Note: the PDK is modified. The flow below ran on IHP SG13G2 with a modified .lib file, in which the cells' delays, pin capacitances and power were randomly rescaled. The results are therefore not those of the original IHP SG13G2. The other PDK files (.lef, .gds, wire RC) are unchanged.

File: config.mk
export PLATFORM = ihp-sg13g2
export DESIGN_NAME = multiplier_sequencer_flat
export DESIGN_NICKNAME = d
export VERILOG_FILES = /design/src/rtl/multiplier_sequencer_if.sv /design/src/rtl/multiplier_sequencer.sv /design/src/flat_wrapper.sv
export SDC_FILE = /design/constraint.sdc
export NUM_CORES = 1
export LEC_CHECK = 0
export ABC_CLOCK_PERIOD_IN_PS = 940
export BUFFER_PORTS_ARGS = -buffer_cell sg13g2_buf_2
export CAP_MARGIN = 5
export CORE_UTILIZATION = 46
export CTS_CLUSTER_SIZE = 7
export DETAILED_ROUTE_END_ITERATION = 10
export LIB_FILES = /design/modified/sg13g2_stdcell_typ_1p20V_25C.lib
export PLACE_DENSITY = 0.8
export SLEW_MARGIN = 20
export SYNTH_ARGS = -nofsm -noshare
export SYNTH_HDL_FRONTEND = slang
export SYNTH_SLANG_ARGS = --single-unit
File: constraint.sdc
create_clock -name clock -period 0.94 [get_ports clock]
set_clock_uncertainty 0.1 [all_clocks]
set_input_delay 0.047 -clock clock [delete_from_list [all_inputs] [get_ports clock]]
set_output_delay 0.047 -clock clock [all_outputs]
set_load 0.01 [all_outputs]
File: src/rtl/multiplier_sequencer_if.sv
// Bundles the operand/product channels and the multiplier-core handshake of multiplier_sequencer.
// The slave modport is the sequencer's view; the master modport is the surrounding environment (producer, consumer, core).
interface multiplier_sequencer_if #(
  parameter int WIDTH = 8
) ();
  logic                 in_valid;
  logic                 in_ready;
  logic [WIDTH-1:0]     in_multiplicand;
  logic [WIDTH-1:0]     in_multiplier;
  logic                 out_valid;
  logic                 out_ready;
  logic [2*WIDTH-1:0]   out_product;
  logic                 mul_start;
  logic                 mul_ready;
  logic [WIDTH-1:0]     mul_multiplicand;
  logic [WIDTH-1:0]     mul_multiplier;
  logic [2*WIDTH-1:0]   mul_product;
  logic                 busy;

  modport slave (
    input  in_valid, in_multiplicand, in_multiplier, out_ready, mul_ready, mul_product,
    output in_ready, out_valid, out_product, mul_start, mul_multiplicand, mul_multiplier, busy
  );

  modport master (
    output in_valid, in_multiplicand, in_multiplier, out_ready, mul_ready, mul_product,
    input  in_ready, out_valid, out_product, mul_start, mul_multiplicand, mul_multiplier, busy
  );
endinterface

File: src/rtl/multiplier_sequencer.sv
// Command/response adapter around the shift-and-add multiplier core: one operation in flight.
// Optional MULTIPLIER_SEQUENCER_ZERO_BYPASS_EN: zero operands skip the core and return 0 directly.
module multiplier_sequencer #(
  parameter int WIDTH = 8
) (
  input  logic                    clock,
  input  logic                    reset_n,
  multiplier_sequencer_if.slave   bus
);

  typedef enum logic [1:0] {
    S_IDLE   = 2'd0,
    S_LAUNCH = 2'd1,
    S_DRAIN  = 2'd2,
    S_OUTPUT = 2'd3
  } state_t;

  state_t               r_state;
  state_t               w_state_nxt;
  logic                 w_accept;
  logic                 w_capture;
  logic [2*WIDTH-1:0]   w_capture_val;
  logic                 w_zero_op;
  logic [WIDTH-1:0]     r_multiplicand;
  logic [WIDTH-1:0]     r_multiplier;
  logic [2*WIDTH-1:0]   r_product;

`ifdef MULTIPLIER_SEQUENCER_ZERO_BYPASS_EN
  assign w_zero_op = (bus.in_multiplicand == '0) || (bus.in_multiplier == '0);
`else
  assign w_zero_op = 1'b0;
`endif

  // Next-state and capture decode
  always_comb begin
    w_state_nxt   = r_state;
    w_accept      = 1'b0;
    w_capture     = 1'b0;
    w_capture_val = bus.mul_product;
    case (r_state)
      S_IDLE: begin
        // A core ready left over from an earlier operation is deliberately ignored here.
        if (bus.in_valid) begin
          w_accept = 1'b1;
          if (w_zero_op) begin
            w_capture     = 1'b1;
            w_capture_val = '0;
            w_state_nxt   = S_OUTPUT;
          end else begin
            w_state_nxt = S_LAUNCH;
          end
        end
      end
      S_LAUNCH: begin
        if (bus.mul_ready) begin
          w_capture   = 1'b1;
          w_state_nxt = S_DRAIN;
        end
      end
      S_DRAIN: begin
        // Wait for the core to drop ready so the next launch starts from a clean handshake.
        if (!bus.mul_ready) begin
          w_state_nxt = S_OUTPUT;
        end
      end
      S_OUTPUT: begin
        if (bus.out_ready) begin
          w_state_nxt = S_IDLE;
        end
      end
      default: w_state_nxt = S_IDLE;
    endcase
  end

  // State, operand and product registers
  always_ff @(posedge clock or negedge reset_n) begin
    if (!reset_n) begin
      r_state        <= S_IDLE;
      r_multiplicand <= '0;
      r_multiplier   <= '0;
      r_product      <= '0;
    end else begin
      r_state <= w_state_nxt;
      if (w_accept) begin
        r_multiplicand <= bus.in_multiplicand;
        r_multiplier   <= bus.in_multiplier;
      end
      if (w_capture) begin
        r_product <= w_capture_val;
      end
    end
  end

  // Outputs decode from registered state only
  assign bus.in_ready         = (r_state == S_IDLE);
  assign bus.mul_start        = (r_state == S_LAUNCH);
  assign bus.out_valid        = (r_state == S_OUTPUT);
  assign bus.busy             = (r_state != S_IDLE);
  assign bus.out_product      = r_product;
  assign bus.mul_multiplicand = r_multiplicand;
  assign bus.mul_multiplier   = r_multiplier;

endmodule

File: src/flat_wrapper.sv
// flat-port wrapper written by rule: the top's interface ports become plain ports
module multiplier_sequencer_flat 
#(
  parameter int WIDTH = 8
)
  (clock, reset_n, bus_in_valid, bus_in_multiplicand, bus_in_multiplier, bus_out_ready, bus_mul_ready, bus_mul_product, bus_in_ready, bus_out_valid, bus_out_product, bus_mul_start, bus_mul_multiplicand, bus_mul_multiplier, bus_busy);
  multiplier_sequencer_if #(.WIDTH(WIDTH)) bus_i ();
  input  logic clock;
  input  logic reset_n;
  input wire logic [$bits(bus_i.in_valid)-1:0] bus_in_valid;
  input wire logic [$bits(bus_i.in_multiplicand)-1:0] bus_in_multiplicand;
  input wire logic [$bits(bus_i.in_multiplier)-1:0] bus_in_multiplier;
  input wire logic [$bits(bus_i.out_ready)-1:0] bus_out_ready;
  input wire logic [$bits(bus_i.mul_ready)-1:0] bus_mul_ready;
  input wire logic [$bits(bus_i.mul_product)-1:0] bus_mul_product;
  output wire logic [$bits(bus_i.in_ready)-1:0] bus_in_ready;
  output wire logic [$bits(bus_i.out_valid)-1:0] bus_out_valid;
  output wire logic [$bits(bus_i.out_product)-1:0] bus_out_product;
  output wire logic [$bits(bus_i.mul_start)-1:0] bus_mul_start;
  output wire logic [$bits(bus_i.mul_multiplicand)-1:0] bus_mul_multiplicand;
  output wire logic [$bits(bus_i.mul_multiplier)-1:0] bus_mul_multiplier;
  output wire logic [$bits(bus_i.busy)-1:0] bus_busy;
  assign bus_i.in_valid = bus_in_valid;
  assign bus_i.in_multiplicand = bus_in_multiplicand;
  assign bus_i.in_multiplier = bus_in_multiplier;
  assign bus_i.out_ready = bus_out_ready;
  assign bus_i.mul_ready = bus_mul_ready;
  assign bus_i.mul_product = bus_mul_product;
  assign bus_in_ready = bus_i.in_ready;
  assign bus_out_valid = bus_i.out_valid;
  assign bus_out_product = bus_i.out_product;
  assign bus_mul_start = bus_i.mul_start;
  assign bus_mul_multiplicand = bus_i.mul_multiplicand;
  assign bus_mul_multiplier = bus_i.mul_multiplier;
  assign bus_busy = bus_i.busy;
  multiplier_sequencer #(.WIDTH(WIDTH)) u_core (.clock(clock), .reset_n(reset_n), .bus(bus_i));
endmodule
File: ihp-sg13g2_excerpts/config.mk
# Excerpt of ihp-sg13g2/config.mk
# A value set with ?= is a default, which the design's own settings replace.
export DONT_USE_CELLS += \
sg13g2_lgcp_1 \
sg13g2_sighold \
sg13g2_slgcp_1 \
sg13g2_dfrbp_2
export IO_PLACER_V ?= Metal2
export IO_PLACER_H ?= Metal3
export CORE_MARGIN ?= 17.5
export PLACE_DENSITY ?= 0.65
export MIN_ROUTING_LAYER    ?= Metal2
export MAX_ROUTING_LAYER    ?= Metal5
File: ihp-sg13g2_excerpts/tech.lef
# Excerpt of ihp-sg13g2/lef/sg13g2_tech.lef
LAYER Metal1
  TYPE ROUTING ;
  DIRECTION HORIZONTAL ;
  PITCH 0.42 ;
  WIDTH 0.16 ;
END Metal1
LAYER Metal2
  TYPE ROUTING ;
  DIRECTION VERTICAL ;
  PITCH 0.48 ;
  WIDTH 0.20 ;
END Metal2
LAYER Metal3
  TYPE ROUTING ;
  DIRECTION HORIZONTAL ;
  PITCH 0.42 ;
  WIDTH 0.20 ;
END Metal3
LAYER Metal4
  TYPE ROUTING ;
  DIRECTION VERTICAL ;
  PITCH 0.48 ;
  WIDTH 0.20 ;
END Metal4
LAYER Metal5
  TYPE ROUTING ;
  DIRECTION HORIZONTAL ;
  PITCH 0.42 ;
  WIDTH 0.20 ;
END Metal5
# Excerpt of ihp-sg13g2/lef/sg13g2_stdcell.lef
SITE CoreSite
  CLASS CORE ;
  SIZE 0.48 BY 3.78 ;
END CoreSite
File: ihp-sg13g2_excerpts/setRC.tcl
# Excerpt of ihp-sg13g2/setRC.tcl
# Resistance in kohm and capacitance in pF, per um of wire. Final timing uses extracted values instead.
set_layer_rc -layer Metal2 -resistance 2.53519E-03 -capacitance 1.69121E-04
set_layer_rc -layer Metal3 -resistance 1.54329E-03 -capacitance 1.82832E-04
set_layer_rc -layer Metal4 -resistance 6.31424E-04 -capacitance 1.66454E-04
set_layer_rc -layer Metal5 -resistance 6.84051E-04 -capacitance 8.57431E-05
set_wire_rc -signal -resistance 2.07259E-03 -capacitance 1.73072E-04
set_wire_rc -clock -resistance 2.48603E-03 -capacitance 1.44812E-04
File: ihp-sg13g2_excerpts/modified/cells.lib
/* modified .lib: these are not the original PDK's values */
/* Excerpt of the modified library that the flow read. It holds, for a selection of cell families,
   the type with the most total area after synthesis (run 1). Some cells of the worst setup path
   after layout (run 1) are included. Some of that path's arcs have their delay table, with only the
   index points near the path's slews and loads. Of an arc's conditions, only those that set its
   delay on the path are kept. The other tables are samples, cut to their first index points.
   Everything else is left out. */
/* /design/modified/sg13g2_stdcell_typ_1p20V_25C.lib (modified) */
library (sg13g2_stdcell_typ_1p20V_25C) {
  delay_model : table_lookup;
  capacitive_load_unit (1,pf);
  leakage_power_unit : "1pW";
  time_unit : "1ns";
  voltage_unit : "1V";
  nom_voltage : 1.2;
  power_lut_template (POWER_7x7ds1) {
    variable_1 : input_transition_time;
    variable_2 : total_output_net_capacitance;
  }
  lu_table_template (TIMING_DELAY_7x7ds1) {
    variable_1 : input_net_transition;
    variable_2 : total_output_net_capacitance;
  }
  power_lut_template (passive_POWER_7x1ds1) {
    variable_1 : input_transition_time;
  }
  cell (sg13g2_a21o_1) {
    area : 12.7008;
    cell_leakage_power : 55.4036;
    pin (X) {
      direction : "output";
      function : "((A1*A2)+B1)";
      max_capacitance : 0.3;
      timing () {
        related_pin : "A1";
        timing_sense : positive_unate;
        timing_type : combinational;
        cell_rise (TIMING_DELAY_7x7ds1) {
          index_1 ("0.0186, 0.0966");
          index_2 ("0.001, 0.0234, 0.039");
          values ( \
            "0.0403843, 0.07573, 0.0977365", \
            "0.0583215, 0.0937295, 0.115725" \
          );
        }
      }
    }
    pin (A1) {
      direction : "input";
      capacitance : 0.00309804;
    }
    pin (A2) {
      direction : "input";
      capacitance : 0.00320037;
    }
    pin (B1) {
      direction : "input";
      capacitance : 0.00300006;
    }
  }
  cell (sg13g2_and2_1) {
    area : 9.072;
    cell_leakage_power : 50.9157;
    pin (X) {
      direction : "output";
      function : "(A*B)";
      max_capacitance : 0.3;
      timing () {
        related_pin : "A";
        timing_sense : positive_unate;
        timing_type : combinational;
        cell_rise (TIMING_DELAY_7x7ds1) {
          index_1 ("0.0186, 0.0966");
          index_2 ("0.001, 0.0234");
          values ( \
            "0.0371266, 0.0756459", \
            "0.0551528, 0.0942172" \
          );
        }
      }
    }
    pin (A) {
      direction : "input";
      capacitance : 0.00246628;
    }
    pin (B) {
      direction : "input";
      capacitance : 0.00246004;
    }
  }
  cell (sg13g2_buf_1) {
    area : 7.2576;
    pin (X) {
      direction : "output";
      function : "A";
      max_capacitance : 0.3;
      timing () {
        related_pin : "A";
        timing_sense : positive_unate;
        timing_type : combinational;
        cell_rise (TIMING_DELAY_7x7ds1) {
          index_1 ("0.0186, 0.0966");
          index_2 ("0.0648, 0.108");
          values ( \
            "0.16619, 0.252698", \
            "0.190577, 0.277217" \
          );
        }
      }
    }
    pin (A) {
      direction : "input";
      capacitance : 0.00230866;
    }
  }
  cell (sg13g2_buf_8) {
    area : 23.5872;
    cell_leakage_power : 408.687;
    pin (X) {
      direction : "output";
      function : "A";
      max_capacitance : 2.4;
      internal_power () {
        related_pin : "A";
        rise_power (POWER_7x7ds1) {
          index_1 ("0.0186, 0.0966");
          index_2 ("0.001, 0.1872, 0.312");
          values ( \
            "0.0321082, 0.0357804, 0.0359661", \
            "0.0314757, 0.0340167, 0.0348954" \
          );
        }
      }
    }
    pin (A) {
      direction : "input";
      capacitance : 0.0087371;
    }
  }
  cell (sg13g2_dfrbpq_1) {
    area : 48.9888;
    cell_leakage_power : 387.992;
    pin (Q) {
      direction : "output";
      function : "IQ";
      max_capacitance : 0.3;
      timing () {
        related_pin : "CLK";
        timing_sense : non_unate;
        timing_type : rising_edge;
        cell_rise (TIMING_DELAY_7x7ds1) {
          index_1 ("0.0186, 0.0966, 0.174");
          index_2 ("0.0234, 0.039, 0.0648");
          values ( \
            "0.155089, 0.18541, 0.235719", \
            "0.181791, 0.212194, 0.262252", \
            "0.199675, 0.23007, 0.28012" \
          );
        }
      }
    }
    pin (CLK) {
      direction : "input";
      capacitance : 0.0034344;
      internal_power () {
        rise_power (passive_POWER_7x1ds1) {
          index_1 ("0.0186, 0.0966, 0.174");
          values ( \
            "0.00806416, 0.00778216, 0.00780144" \
          );
        }
      }
    }
    pin (D) {
      direction : "input";
      capacitance : 0.00176033;
    }
    pin (RESET_B) {
      direction : "input";
      capacitance : 0.00630746;
    }
    ff (IQ,IQN) {
      clear : "RESET_B'";
      clocked_on : "CLK";
      next_state : "D";
    }
  }
  cell (sg13g2_inv_2) {
    area : 7.2576;
    cell_leakage_power : 60.4589;
    pin (Y) {
      direction : "output";
      function : "!(A)";
      max_capacitance : 0.6;
      timing () {
        related_pin : "A";
        timing_sense : negative_unate;
        timing_type : combinational;
        cell_fall (TIMING_DELAY_7x7ds1) {
          index_1 ("0.0186, 0.0966");
          index_2 ("0.001, 0.0468");
          values ( \
            "0.0138422, 0.0573335", \
            "0.0273745, 0.0937992" \
          );
        }
      }
    }
    pin (A) {
      direction : "input";
      capacitance : 0.00777459;
    }
  }
  cell (sg13g2_mux2_1) {
    area : 18.144;
    cell_leakage_power : 113.316;
    pin (X) {
      direction : "output";
      function : "(!S*A0)+(S*A1)";
      max_capacitance : 0.3;
      timing () {
        related_pin : "S";
        timing_sense : negative_unate;
        timing_type : combinational;
        when : "(A0 * !A1)";
        cell_fall (TIMING_DELAY_7x7ds1) {
          index_1 ("0.174, 0.3294");
          index_2 ("0.001, 0.0234");
          values ( \
            "0.121758, 0.163266", \
            "0.140983, 0.182551" \
          );
        }
      }
      internal_power () {
        related_pin : "S";
        rise_power (POWER_7x7ds1) {
          index_1 ("0.0186, 0.0966");
          index_2 ("0.001, 0.0234, 0.039");
          values ( \
            "0.00853216, 0.00888993, 0.00891578", \
            "0.0084463, 0.00878593, 0.00884082" \
          );
        }
      }
    }
    pin (A0) {
      direction : "input";
      capacitance : 0.00364252;
    }
    pin (A1) {
      direction : "input";
      capacitance : 0.00377884;
    }
    pin (S) {
      direction : "input";
      capacitance : 0.00661591;
    }
  }
  cell (sg13g2_nand2_2) {
    area : 10.8864;
    cell_leakage_power : 105.993;
    pin (Y) {
      direction : "output";
      function : "!(A*B)";
      max_capacitance : 0.6;
      timing () {
        related_pin : "B";
        timing_sense : negative_unate;
        timing_type : combinational;
        cell_rise (TIMING_DELAY_7x7ds1) {
          index_1 ("0.0186, 0.0966, 0.174");
          index_2 ("0.001, 0.0468");
          values ( \
            "0.0132909, 0.0487753", \
            "0.0263373, 0.0720922", \
            "0.0330477, 0.0907448" \
          );
        }
      }
    }
    pin (A) {
      direction : "input";
      capacitance : 0.0062067;
    }
    pin (B) {
      direction : "input";
      capacitance : 0.00634157;
    }
  }
  cell (sg13g2_nor2_2) {
    area : 10.8864;
    cell_leakage_power : 71.3202;
    pin (Y) {
      direction : "output";
      function : "!(A+B)";
      max_capacitance : 0.3;
      timing () {
        related_pin : "A";
        timing_sense : negative_unate;
        timing_type : combinational;
        cell_rise (TIMING_DELAY_7x7ds1) {
          index_1 ("0.0186, 0.0966");
          index_2 ("0.001, 0.0234, 0.039");
          values ( \
            "0.0354551, 0.0955827, 0.136404", \
            "0.0564553, 0.123208, 0.164746" \
          );
        }
      }
    }
    pin (A) {
      direction : "input";
      capacitance : 0.00766038;
    }
    pin (B) {
      direction : "input";
      capacitance : 0.0073977;
    }
  }
  cell (sg13g2_o21ai_1) {
    area : 9.072;
    cell_leakage_power : 65.8528;
    pin (Y) {
      direction : "output";
      function : "!((A1+A2)*B1)";
      max_capacitance : 0.3;
      timing () {
        related_pin : "A1";
        timing_sense : negative_unate;
        timing_type : combinational;
        cell_rise (TIMING_DELAY_7x7ds1) {
          index_1 ("0.0186, 0.0966, 0.174");
          index_2 ("0.001, 0.0234, 0.039");
          values ( \
            "0.0367628, 0.122995, 0.182041", \
            "0.0524416, 0.140818, 0.20002", \
            "0.0626362, 0.156071, 0.215489" \
          );
        }
      }
    }
    pin (A1) {
      direction : "input";
      capacitance : 0.00461902;
    }
    pin (A2) {
      direction : "input";
      capacitance : 0.00457662;
    }
    pin (B1) {
      direction : "input";
      capacitance : 0.00439719;
    }
  }
  cell (sg13g2_or2_2) {
    area : 10.8864;
    cell_leakage_power : 72.2912;
    pin (X) {
      direction : "output";
      function : "(A+B)";
      max_capacitance : 0.6;
      timing () {
        related_pin : "A";
        timing_sense : positive_unate;
        timing_type : combinational;
        cell_rise (TIMING_DELAY_7x7ds1) {
          index_1 ("0.0966, 0.174");
          index_2 ("0.001, 0.0468, 0.078");
          values ( \
            "0.0713605, 0.11913, 0.14793", \
            "0.0900913, 0.139275, 0.168028" \
          );
        }
      }
    }
    pin (A) {
      direction : "input";
      capacitance : 0.00321748;
    }
    pin (B) {
      direction : "input";
      capacitance : 0.00299156;
    }
  }
}
# results with the modified .lib
-- Use of the excerpt's cells after synthesis (run 1)
- cells by type (cell ; count ; area (um^2)):
    dfrbpq_1 ; 34 ; 1665.6
    mux2_1 ; 25 ; 453.6
    buf_8 ; 3 ; 70.8
    nand2_2 ; 2 ; 21.8
    o21ai_1 ; 2 ; 18.1
    a21o_1 ; 1 ; 12.7
    nor2_2 ; 1 ; 10.9
    or2_2 ; 1 ; 10.9
    and2_1 ; 1 ; 9.1
    inv_2 ; 1 ; 7.3
    types not in the excerpt (5) ; 11 ; 174.2
    total ; 82 ; 2454.9

-- Slew, load and delay along the final worst setup path (run 1)
Extracted parasitics: loads include the wires, and delays are computed at the effective capacitance, not at the whole load.
- path type: register -> register
- launch clock arrival: 0.1484 ns
- arc by arc (cell ; pins ; edge in and out ; input wire delay (ns) ; input slew (ns) ; load capacitance (pF) ; arc delay (ns) ; output arrival (ns)):
    dfrbpq_1 ; CLK->Q ; rise->rise ; 0.0000 ; 0.0299 ; 0.0361 ; 0.1835 ; 0.3319
    or2_2 ; A->X ; rise->rise ; 0.0002 ; 0.1060 ; 0.0147 ; 0.0879 ; 0.4200
    inv_2 ; A->Y ; rise->fall ; 0.0001 ; 0.0293 ; 0.0096 ; 0.0244 ; 0.4445
    nand2_2 ; B->Y ; fall->rise ; 0.0001 ; 0.0174 ; 0.0055 ; 0.0166 ; 0.4611
    buf_1 ; A->X ; rise->rise ; 0.0000 ; 0.0129 ; 0.0675 ; 0.1690 ; 0.6302
    mux2_1 ; S->X ; rise->fall ; 0.0007 ; 0.2006 ; 0.0062 ; 0.1346 ; 0.7655
- data arrival time: 0.7655 ns
- data required time: 0.9102 ns
- slack: 0.1447 ns

# results with the modified .lib
==> flow_results.xml, run 1 <==
<?xml version="1.0" encoding="UTF-8"?>
<metrics>
  <group name="worst_setup_path">
    <metric name="worstSetupPathType" unit="">reg2reg</metric>
    <metric name="timing.critical_path.slowest_stage_cell" unit="">dfrbpq_1</metric>
    <metric name="cp-start-kind" unit="">flop</metric>
    <metric name="critical_path_arrival" unit="ps">770</metric>
    <metric name="timing.critical_path.to_type" unit="">flop</metric>
    <metric name="crit_path_max_incr_delay" unit="ps">180</metric>
    <metric name="worstPathRequired" unit="ps">910</metric>
    <metric name="crit_family" unit="">buffers and inverters</metric>
    <metric name="crit_chain" unit="">or2_2 -&gt; inv_2 -&gt; nand2_2 -&gt; buf_1 -&gt; mux2_1</metric>
    <metric name="worst-path-buf-inv" unit="">2</metric>
    <metric name="worst-path-max-fanout" unit="">8</metric>
  </group>
  <group name="global_routing">
    <metric name="gr-usage-metal4" unit="%">0</metric>
    <metric name="grt_start_max_net_pins" unit="">9</metric>
    <metric name="grt_usage" unit="%">7.49</metric>
    <metric name="grt_remaining_overflow" unit="">0</metric>
    <metric name="grt_first_pass_wirelength" unit="mm">9.48</metric>
    <metric name="antenna_found_initial" unit="">0</metric>
    <metric name="grt_pass1_vias" unit="">1225</metric>
    <metric name="metal2_usage" unit="%">19.4</metric>
    <metric name="gr-max-usage-layer" unit="">Metal2</metric>
    <metric name="use_metal3" unit="%">11.6</metric>
  </group>
  <group name="timing">
    <metric name="maxSlewViolCount" unit="">0</metric>
    <metric name="final.min_clock_period" unit="ps">795</metric>
    <metric name="slew_headroom" unit="%">92.0</metric>
    <metric name="report.final.hold_viol_count" unit="">0</metric>
    <metric name="worst-slew-pin-transition" unit="ps">201</metric>
    <metric name="grt_setup_unrepaired" unit="">false</metric>
    <metric name="drv_fanout" unit="">0</metric>
    <metric name="setup_tns_final" unit="ps">0</metric>
    <metric name="worst_hold_slack" unit="ps">112</metric>
    <metric name="timing.final.setup_violations" unit="">0</metric>
    <metric name="period_share" unit="%">84.6</metric>
    <metric name="setup_ws" unit="ps">145</metric>
    <metric name="timing.fmax" unit="GHz">1.26</metric>
  </group>
  <group name="power">
    <metric name="p_seq_share" unit="%">48.4</metric>
    <metric name="total_power" unit="mW">5.08</metric>
    <metric name="total_leakage_power" unit="nW">66.8</metric>
    <metric name="power.density_cell_area" unit="nW/um^2">1290</metric>
    <metric name="p_clk_share" unit="%">17.8</metric>
    <metric name="peakVddDrop" unit="mV">22.1</metric>
    <metric name="netSwitchingPower" unit="mW">1.43</metric>
    <metric name="combinational_power_share" unit="%">33.8</metric>
    <metric name="p_sw_share" unit="%">28.1</metric>
    <metric name="power_report.internal_total" unit="mW">3.65</metric>
  </group>
  <group name="finish">
    <metric name="fin_nets" unit="">246</metric>
    <metric name="fin_cells" unit="">213</metric>
    <metric name="antenna-diode-count" unit="">0</metric>
    <metric name="drive_gt1_share" unit="%">47.4</metric>
    <metric name="layout.cells.most_common" unit="">buf_2</metric>
    <metric name="layout.cell_area.non_filler" unit="um^2">3940</metric>
    <metric name="area_growth_syn_to_layout" unit="%">60.3</metric>
    <metric name="most-common-layout-cells" unit="">buf_2, dlygate4sd3_1, dfrbpq_1</metric>
    <metric name="post_layout_utilization_of_the_core" unit="%">79.8</metric>
  </group>
  <group name="floorplanning">
    <metric name="initial_utilization" unit="%">49.8</metric>
    <metric name="floorplan.die.width" unit="um">108</metric>
    <metric name="core_region_area" unit="um^2">4930</metric>
    <metric name="tap_cells" unit="">0</metric>
    <metric name="num_rows" unit="">18</metric>
    <metric name="chip_height" unit="um">108</metric>
    <metric name="io-pin-count" unit="">73</metric>
    <metric name="area_of_the_die" unit="um^2">11700</metric>
  </group>
  <group name="synthesis">
    <metric name="ys_seq_elements" unit="">34</metric>
    <metric name="synthDistinctLibCells" unit="">15</metric>
    <metric name="synth_sequential_area_ratio" unit="%">67.8</metric>
    <metric name="combinational_family_with_the_most_area_after_synthesis" unit="">multiplexers</metric>
    <metric name="yosysWarnings" unit="">1</metric>
    <metric name="mappedNetlistArea" unit="um^2">2450</metric>
    <metric name="synth_compound_gate_area_share" unit="%">1.26</metric>
    <metric name="synth_mux_area_share" unit="%">24.2</metric>
    <metric name="post_synth_and_or_nand_nor_area_fraction" unit="%">3.55</metric>
    <metric name="syn-instance-count" unit="">82</metric>
    <metric name="syn-num-nets" unit="">119</metric>
    <metric name="post_synth.cell_area_avg" unit="um^2">29.9</metric>
    <metric name="synthXorXnorAreaFrac" unit="%">0</metric>
  </group>
  <group name="outcome">
    <metric name="status" unit="">complete, no violations</metric>
  </group>
  <group name="hold_path">
    <metric name="min-delay-path-class" unit="">reg2reg</metric>
  </group>
  <group name="routing">
    <metric name="number_of_vias_per_cell_after_detailed_routing" unit="">4.98</metric>
    <metric name="drt-initial-drc-count" unit="">66</metric>
    <metric name="drc" unit="">0</metric>
    <metric name="wl_per_cell" unit="um">28.3</metric>
    <metric name="drt_wl_total" unit="mm">6.02</metric>
    <metric name="num_vias" unit="">1060</metric>
    <metric name="final_antenna_net_count" unit="">0</metric>
    <metric name="drtPass1Iterations" unit="">4</metric>
  </group>
  <group name="placement">
    <metric name="dp.final_hpwl" unit="mm">4.08</metric>
    <metric name="port-buffer-count" unit="">72</metric>
    <metric name="placement.setup.worst_slack" unit="ps">141</metric>
    <metric name="dp_cells" unit="">161</metric>
    <metric name="gp_congestion" unit="">0.585</metric>
    <metric name="dpl_cell_area" unit="um^2">3110</metric>
  </group>
  <group name="cts">
    <metric name="htree_num_levels" unit="">3</metric>
    <metric name="post_cts_resized" unit="">0</metric>
    <metric name="tritoncts" unit="">done</metric>
    <metric name="numCtsBuffers" unit="">9</metric>
    <metric name="worst_skew_pair.late_latency" unit="ps">150</metric>
    <metric name="cts_sinks" unit="">34</metric>
    <metric name="postCtsSetupRepairBufs" unit="">0</metric>
    <metric name="clock_tree.root_cell" unit="">buf_4</metric>
    <metric name="clock_pin_slew_of_the_registers_on_the_worst_case_setup_and_hold_paths" unit="ps">30</metric>
    <metric name="cts_max_path_buffers" unit="">2</metric>
  </group>
  <group name="job">
    <metric name="reported_max_cap_violation_count" unit="">0</metric>
  </group>
</metrics>
-- final cells by class --
cell class | instances | area [um^2]
multi-input combinational | 44 | 711
clock buffer | 15 | 218
inverter | 1 | 7.26
sequential | 34 | 1670
timing repair buffer | 119 | 1330
fill | 173 | 996
-- synthesized netlist by cell type, drive strengths merged --
cell type	n	area, um^2
nand3	1	9.07
mux2	32	593
nor2	1	10.9
and2	1	9.07
buf	3	70.8
inv	1	7.26
o21ai	2	18.1
nand2	3	29.0
nor2b	1	9.07
nand2b	1	9.07
a21o	1	12.7
dfrbpq	34	1670
or2	1	10.9
-- final timing paths --
check                                           from                             end  slack [ps]  cells after the start
setup / recovery                   u_core.r_state[1]  u_core.bus.mul_multiplicand[1]         140                      5
hold / removal             u_core.bus.out_product[7]       u_core.bus.out_product[7]         110                      1
setup reg to reg                   u_core.r_state[1]  u_core.bus.mul_multiplicand[1]         140                      5
hold reg to reg            u_core.bus.out_product[7]       u_core.bus.out_product[7]         110                      1
max in group asynchronous                    reset_n      u_core.bus.out_product[10]         300                      3
min in group asynchronous                    reset_n      u_core.bus.out_product[11]         210                      2
-- power groups by stage --
| stage | Combinational, mW | Clock [mW] | Sequential [mW] |
|---|---|---|---|
| after global placement | 1.57 | 0 | 2.44 |
| after CTS | 1.72 | 0.905 | 2.46 |
| after global routing | 1.85 | 0.977 | 2.52 |
| after floorplan | 0.825 | 0 | 2.54 |
| final | 1.72 | 0.902 | 2.46 |
| after detailed placement | 1.62 | 0 | 2.46 |
-- cell families after synthesis --
kind of cell | count (synthesis)
DFF | 34
and+or+nand+nor | 9
buffers and inverters | 4
muxes | 32
AOI/OAI and AO/OA | 3
-- state kept, by name, summed over array words and instances, names as in the netlist --
name,cells
u_core.bus.mul_multiplier,8
u_core.r_state,2
u_core.bus.mul_multiplicand,8
u_core.bus.out_product,16
-- repair_timing --
action,in CTS,in global routing
setup endpoints to repair,0,0
endpoints found under the hold margin,35,0
hold buffers,37,0
-- per-layer routing --
metal   up-vias  routed length (um)  part of all wire, %
Metal1      574                   -                    -
Metal3        0                2680                   45
Metal2      486                3340                   55
Metal4        0                   0                    0
Metal5        -                   0                    0
No activity file was read; power rests on OpenSTA's default activity.
==> run 2: changes to the inputs <==
ABC_CLOCK_PERIOD_IN_PS = 800   (was 940)
clock period = 0.8 ns   (was 0.94 ns; I/O delays follow)
# results with the modified .lib
==> flow_results.xml, run 2 (same netlist as run 1, synthesis figures left out) <==
<?xml version="1.0" encoding="UTF-8"?>
<metrics>
  <group name="routing">
    <metric name="detail_route.wirelength.metal2" unit="mm">3.27</metric>
    <metric name="num_vias" unit="">1095</metric>
    <metric name="number_of_vias_per_cell_after_detailed_routing" unit="">5.12</metric>
    <metric name="final_antenna_net_count" unit="">0</metric>
    <metric name="wl_metal4" unit="um">11</metric>
    <metric name="wl_metal3" unit="mm">2.71</metric>
    <metric name="wl_per_cell" unit="um">28.0</metric>
    <metric name="drtPass1Iterations" unit="">4</metric>
    <metric name="drc" unit="">0</metric>
    <metric name="drt-initial-drc-count" unit="">73</metric>
    <metric name="drt_wl_total" unit="mm">5.99</metric>
  </group>
  <group name="global_routing">
    <metric name="antenna_found_initial" unit="">0</metric>
    <metric name="grt_start_max_net_pins" unit="">9</metric>
    <metric name="grt_pass1_vias" unit="">1218</metric>
    <metric name="grt_first_pass_wirelength" unit="mm">9.01</metric>
    <metric name="grt_remaining_overflow" unit="">0</metric>
    <metric name="grt_usage" unit="%">7.26</metric>
  </group>
  <group name="placement">
    <metric name="port-buffer-count" unit="">72</metric>
    <metric name="dp.final_hpwl" unit="mm">4.19</metric>
    <metric name="gp_congestion" unit="">0.577</metric>
    <metric name="dpl_cell_area" unit="um^2">3130</metric>
    <metric name="dp_cells" unit="">162</metric>
  </group>
  <group name="cts">
    <metric name="htree_num_levels" unit="">3</metric>
    <metric name="postCtsSetupRepairBufs" unit="">0</metric>
    <metric name="clock_tree.root_cell" unit="">buf_4</metric>
    <metric name="cts_sinks" unit="">34</metric>
    <metric name="cts_max_path_buffers" unit="">2</metric>
    <metric name="numCtsBuffers" unit="">9</metric>
    <metric name="clock_pin_slew_of_the_registers_on_the_worst_case_setup_and_hold_paths" unit="ps">30</metric>
    <metric name="tritoncts" unit="">done</metric>
    <metric name="worst_skew_pair.late_latency" unit="ps">150</metric>
    <metric name="post_cts_resized" unit="">0</metric>
    <metric name="ctsHoldBuffers" unit="">37</metric>
  </group>
  <group name="timing">
    <metric name="period_share" unit="%">94.3</metric>
    <metric name="timing.final.setup_violations" unit="">0</metric>
    <metric name="report.final.hold_viol_count" unit="">0</metric>
    <metric name="setup_tns_final" unit="ps">0</metric>
    <metric name="drv_fanout" unit="">0</metric>
    <metric name="timing.fmax" unit="GHz">1.33</metric>
    <metric name="maxSlewViolCount" unit="">0</metric>
    <metric name="slew_headroom" unit="%">92.6</metric>
    <metric name="grt_setup_unrepaired" unit="">false</metric>
    <metric name="worst-slew-pin-transition" unit="ps">186</metric>
    <metric name="final.min_clock_period" unit="ps">754</metric>
  </group>
  <group name="floorplanning">
    <metric name="chip_height" unit="um">108</metric>
    <metric name="io-pin-count" unit="">73</metric>
    <metric name="initial_utilization" unit="%">49.8</metric>
    <metric name="area_of_the_die" unit="um^2">11700</metric>
    <metric name="core_region_area" unit="um^2">4930</metric>
    <metric name="num_rows" unit="">18</metric>
    <metric name="floorplan.die.width" unit="um">108</metric>
    <metric name="tap_cells" unit="">0</metric>
  </group>
  <group name="worst_setup_path">
    <metric name="crit_chain" unit="">dlygate4sd3_1 -&gt; buf_2 -&gt; nand2b_1 -&gt; nand3_1 -&gt; dlygate4sd3_1 -&gt; o21ai_1</metric>
    <metric name="critical_path_arrival" unit="ps">730</metric>
    <metric name="timing.critical_path.slowest_stage_cell" unit="">dlygate4sd3_1</metric>
    <metric name="worstPathRequired" unit="ps">770</metric>
    <metric name="worstSetupPathType" unit="">in2reg</metric>
    <metric name="worst-path-max-fanout" unit="">2</metric>
    <metric name="timing.critical_path.to_type" unit="">flop</metric>
    <metric name="cp-start-kind" unit="">primary input</metric>
    <metric name="crit_path_max_incr_delay" unit="ps">280</metric>
    <metric name="cp_common_cell" unit="">dlygate4sd3_1</metric>
  </group>
  <group name="hold_path">
    <metric name="min-delay-path-class" unit="">reg2reg</metric>
  </group>
  <group name="finish">
    <metric name="antenna-diode-count" unit="">0</metric>
    <metric name="most-common-layout-cells" unit="">buf_2, dlygate4sd3_1, dfrbpq_1</metric>
    <metric name="fin_cells" unit="">214</metric>
    <metric name="layout.filler_cells" unit="">175</metric>
    <metric name="fin_nets" unit="">247</metric>
    <metric name="largest_reg_flops" unit="">16</metric>
    <metric name="drive_gt1_share" unit="%">48.1</metric>
    <metric name="area_growth_syn_to_layout" unit="%">61.0</metric>
    <metric name="layout.cells.most_common" unit="">buf_2</metric>
    <metric name="layout.cell_area.non_filler" unit="um^2">3950</metric>
  </group>
  <group name="power">
    <metric name="netSwitchingPower" unit="mW">1.70</metric>
    <metric name="peakVddDrop" unit="mV">19.1</metric>
    <metric name="p_seq_share" unit="%">48.4</metric>
    <metric name="combinational_power_share" unit="%">34.0</metric>
    <metric name="power_report.internal_total" unit="mW">4.31</metric>
    <metric name="p_clk_share" unit="%">17.6</metric>
    <metric name="p_sw_share" unit="%">28.4</metric>
    <metric name="power.density_cell_area" unit="nW/um^2">1520</metric>
    <metric name="total_leakage_power" unit="nW">66.0</metric>
  </group>
  <group name="job">
    <metric name="reported_max_cap_violation_count" unit="">0</metric>
  </group>
  <group name="outcome">
    <metric name="status" unit="">complete, no violations</metric>
  </group>
</metrics>
run 2: stage by stage:
stage                     hold WS, ps  util [%]  power (mW)  worst slack (ps)
after floorplan                  7.91         -        3.96              43.7
final                             111      80.1        6.01              45.9
after detailed placement         71.2      63.5        4.83              61.2
after global routing              118      80.1        6.32              20.6
after CTS                         113      80.1        6.02              49.6
after global placement           67.1      63.5        4.74               101
run 2: area by class of cell:
| type | count | area (um^2) | area share [%] |
|---|---|---|---|
| timing repair buffer | 120 | 1350 | 34.2 |
| inverter | 1 | 7.26 | 0.184 |
| sequential | 34 | 1670 | 42.1 |
| clock buffer | 15 | 218 | 5.51 |
| multi-input combinational | 44 | 711 | 18.0 |
run 2: metal layers:
layer	GRT usage [%]	part of all wire (%)	vias up
Metal5	0	0	-
Metal4	0	0.18	0
Metal3	11.0	45	3
Metal2	19.2	55	515
Metal1	-	-	577
run 2: path summary, 6_finish.rpt:
kind	slack, ps	startpoint	cells after the start	to
min in group asynchronous	210	reset_n	2	u_core.bus.out_product[11]
max reg2reg	50	u_core.r_state[0]	4	u_core.r_state[0]
max in group asynchronous	170	reset_n	3	u_core.bus.mul_multiplicand[2]
max	50	bus_mul_ready	6	u_core.r_state[0]
min reg2reg	110	u_core.bus.mul_multiplicand[4]	1	u_core.bus.mul_multiplicand[4]
min	110	u_core.bus.mul_multiplicand[4]	1	u_core.bus.mul_multiplicand[4]
run 2: power by group through the flow:
stage / sequential, mW / clock (mW) / combinational [mW]
6_report: 2.91 / 1.06 / 2.04
3_5_place_dp: 2.89 / 0 / 1.94
2_1_floorplan: 2.99 / 0 / 0.970
5_1_grt: 2.98 / 1.15 / 2.20
3_3_place_gp: 2.87 / 0 / 1.87
4_1_cts: 2.90 / 1.07 / 2.05
run 2: worst max-delay path: cells and delay by family:
kind | cells | cell delay (ps)
buffers and inverters | 3 | 600
AND/OR/NAND/NOR | 2 | 50
AO/OA/AOI/OAI | 1 | 20
==> run 3: changes to the inputs <==
CORE_UTILIZATION = 36   (was 46)
PLACE_DENSITY = 0.65   (was 0.8)
# results with the modified .lib
==> flow_results.xml, run 3 (same netlist as run 1, synthesis figures left out) <==
<?xml version="1.0" encoding="UTF-8"?>
<metrics>
  <group name="outcome">
    <metric name="status" unit="">complete, no violations</metric>
  </group>
  <group name="worst_setup_path">
    <metric name="worstPathRequired" unit="ps">770</metric>
    <metric name="critical_path_arrival" unit="ps">740</metric>
    <metric name="worst-path-max-fanout" unit="">2</metric>
    <metric name="timing.critical_path.to_type" unit="">flop</metric>
    <metric name="worst-path-buf-inv" unit="">3</metric>
    <metric name="crit_chain" unit="">dlygate4sd3_1 -&gt; buf_2 -&gt; nand2_2 -&gt; o21ai_1 -&gt; dlygate4sd3_1 -&gt; o21ai_1</metric>
    <metric name="worstSetupPathType" unit="">in2reg</metric>
    <metric name="crit_family" unit="">buffers and inverters</metric>
    <metric name="cp-start-kind" unit="">primary input</metric>
    <metric name="crit_path_max_incr_delay" unit="ps">280</metric>
    <metric name="timing.critical_path.slowest_stage_cell" unit="">dlygate4sd3_1</metric>
  </group>
  <group name="global_routing">
    <metric name="grt_start_max_net_pins" unit="">9</metric>
    <metric name="antenna_found_initial" unit="">0</metric>
    <metric name="grt_usage" unit="%">6.13</metric>
    <metric name="grt_pass1_vias" unit="">1200</metric>
    <metric name="grt_remaining_overflow" unit="">0</metric>
    <metric name="grt_first_pass_wirelength" unit="mm">8.81</metric>
  </group>
  <group name="routing">
    <metric name="drt-initial-drc-count" unit="">28</metric>
    <metric name="highest_layer" unit="">Metal4</metric>
    <metric name="final_antenna_net_count" unit="">0</metric>
    <metric name="number_of_vias_per_cell_after_detailed_routing" unit="">4.97</metric>
    <metric name="drtPass1Iterations" unit="">3</metric>
    <metric name="drc" unit="">0</metric>
    <metric name="wl_per_cell" unit="um">27.6</metric>
    <metric name="wl_metal4" unit="um">14</metric>
    <metric name="detail_route.wirelength.metal2" unit="mm">3.26</metric>
    <metric name="wl_metal3" unit="mm">2.63</metric>
    <metric name="drt_wl_total" unit="mm">5.91</metric>
    <metric name="num_vias" unit="">1063</metric>
  </group>
  <group name="placement">
    <metric name="port-buffer-count" unit="">72</metric>
    <metric name="dp.final_hpwl" unit="mm">4.12</metric>
    <metric name="gp_congestion" unit="">0.558</metric>
    <metric name="placement.setup.worst_slack" unit="ps">72.8</metric>
  </group>
  <group name="finish">
    <metric name="layout.cells.most_common" unit="">buf_2</metric>
    <metric name="largest_reg_flops" unit="">16</metric>
    <metric name="area_growth_syn_to_layout" unit="%">62.2</metric>
    <metric name="antenna-diode-count" unit="">0</metric>
    <metric name="fin_nets" unit="">247</metric>
    <metric name="most-common-layout-cells" unit="">buf_2, dlygate4sd3_1, dfrbpq_1</metric>
    <metric name="drive_gt1_share" unit="%">49.5</metric>
  </group>
  <group name="cts">
    <metric name="tritoncts" unit="">done</metric>
    <metric name="post_cts_resized" unit="">0</metric>
    <metric name="cts_sinks" unit="">34</metric>
    <metric name="cts_max_path_buffers" unit="">2</metric>
    <metric name="htree_num_levels" unit="">3</metric>
    <metric name="postCtsSetupRepairBufs" unit="">0</metric>
    <metric name="numCtsBuffers" unit="">9</metric>
    <metric name="ctsHoldBuffers" unit="">37</metric>
    <metric name="clock_pin_slew_of_the_registers_on_the_worst_case_setup_and_hold_paths" unit="ps">30</metric>
    <metric name="worst_skew_pair.late_latency" unit="ps">150</metric>
    <metric name="clock_tree.root_cell" unit="">buf_4</metric>
  </group>
  <group name="floorplanning">
    <metric name="io-pin-count" unit="">73</metric>
    <metric name="floorplan.die.width" unit="um">118</metric>
    <metric name="core_region_area" unit="um^2">6520</metric>
    <metric name="num_rows" unit="">21</metric>
    <metric name="area_of_the_die" unit="um^2">13800</metric>
    <metric name="initial_utilization" unit="%">37.7</metric>
    <metric name="chip_height" unit="um">118</metric>
    <metric name="tap_cells" unit="">0</metric>
  </group>
  <group name="timing">
    <metric name="grt_setup_unrepaired" unit="">false</metric>
    <metric name="setup_tns_final" unit="ps">0</metric>
    <metric name="maxSlewViolCount" unit="">0</metric>
    <metric name="setup_ws" unit="ps">31.7</metric>
    <metric name="period_share" unit="%">96.0</metric>
    <metric name="worst-slew-pin-transition" unit="ps">157</metric>
    <metric name="slew_headroom" unit="%">93.7</metric>
    <metric name="final.min_clock_period" unit="ps">768</metric>
    <metric name="report.final.hold_viol_count" unit="">0</metric>
    <metric name="drv_fanout" unit="">0</metric>
    <metric name="timing.final.setup_violations" unit="">0</metric>
    <metric name="timing.fmax" unit="GHz">1.30</metric>
  </group>
  <group name="hold_path">
    <metric name="min-delay-path-class" unit="">reg2reg</metric>
  </group>
  <group name="power">
    <metric name="power.density_cell_area" unit="nW/um^2">1510</metric>
    <metric name="total_leakage_power" unit="nW">126</metric>
    <metric name="peakVddDrop" unit="mV">6.81</metric>
  </group>
  <group name="job">
    <metric name="reported_max_cap_violation_count" unit="">0</metric>
  </group>
</metrics>
run 3: cell count changes in the layout (fill, tap and decap cells not counted):
cell / change
buf_4: +2
buf_1: -3
buf_8: +1
run 3: path summary, 6_finish.rpt:
check,end,slack [ps],depth (start not counted),startpoint
setup / recovery,u_core.r_state[0],30,6,bus_mul_ready
hold / removal,u_core.bus.out_product[14],110,1,u_core.bus.out_product[14]
setup reg to reg,u_core.r_state[0],60,3,u_core.r_state[0]
hold reg to reg,u_core.bus.out_product[14],110,1,u_core.bus.out_product[14]
max in group asynchronous,u_core.bus.mul_multiplicand[5],180,4,reset_n
min in group asynchronous,u_core.bus.out_product[0],220,2,reset_n
run 3: layout make-up:
type                       instances  area, um^2
inverter                           1        7.26
multi-input combinational         44         711
timing repair buffer             120        1380
clock buffer                      15         218
fill                             322        2530
sequential                        34        1670
run 3: report_power, final:
group	total [mW]	internal (mW)	switching [mW]
sequential	2.87	2.54	0.328
clock	1.06	0.594	0.467
combinational	2.09	1.20	0.885
total	6.02	4.34	1.68
run 3: worst reg2reg max path, stage by stage, from the launching register on:
cell and delay [ps]:
dfrbpq_1 180, o21ai_1 50, dlygate4sd3_1 280, o21ai_1 50
run 3: metal layers:
metal,up-vias,global-route usage [%]
Metal5,-,0
Metal3,7,9.96
Metal4,0,0
Metal1,575,-
Metal2,481,15.2
run 3: per-stage QoR:
step | power [mW] | utilization [%] | area, um^2 | hold slack, ps | instances
after CTS | 6.06 | 61.1 | 3980 | 114 | 214
after floorplan | 3.96 | - | 2450 | 7.91 | 82
after detailed placement | 4.85 | 48.5 | 3160 | 67.5 | 162
after global placement | 4.80 | 48.5 | 3160 | 67.2 | 162
after global routing | 6.37 | 61.1 | 3980 | 120 | 214
final | 6.02 | 61.1 | 3980 | 111 | 214
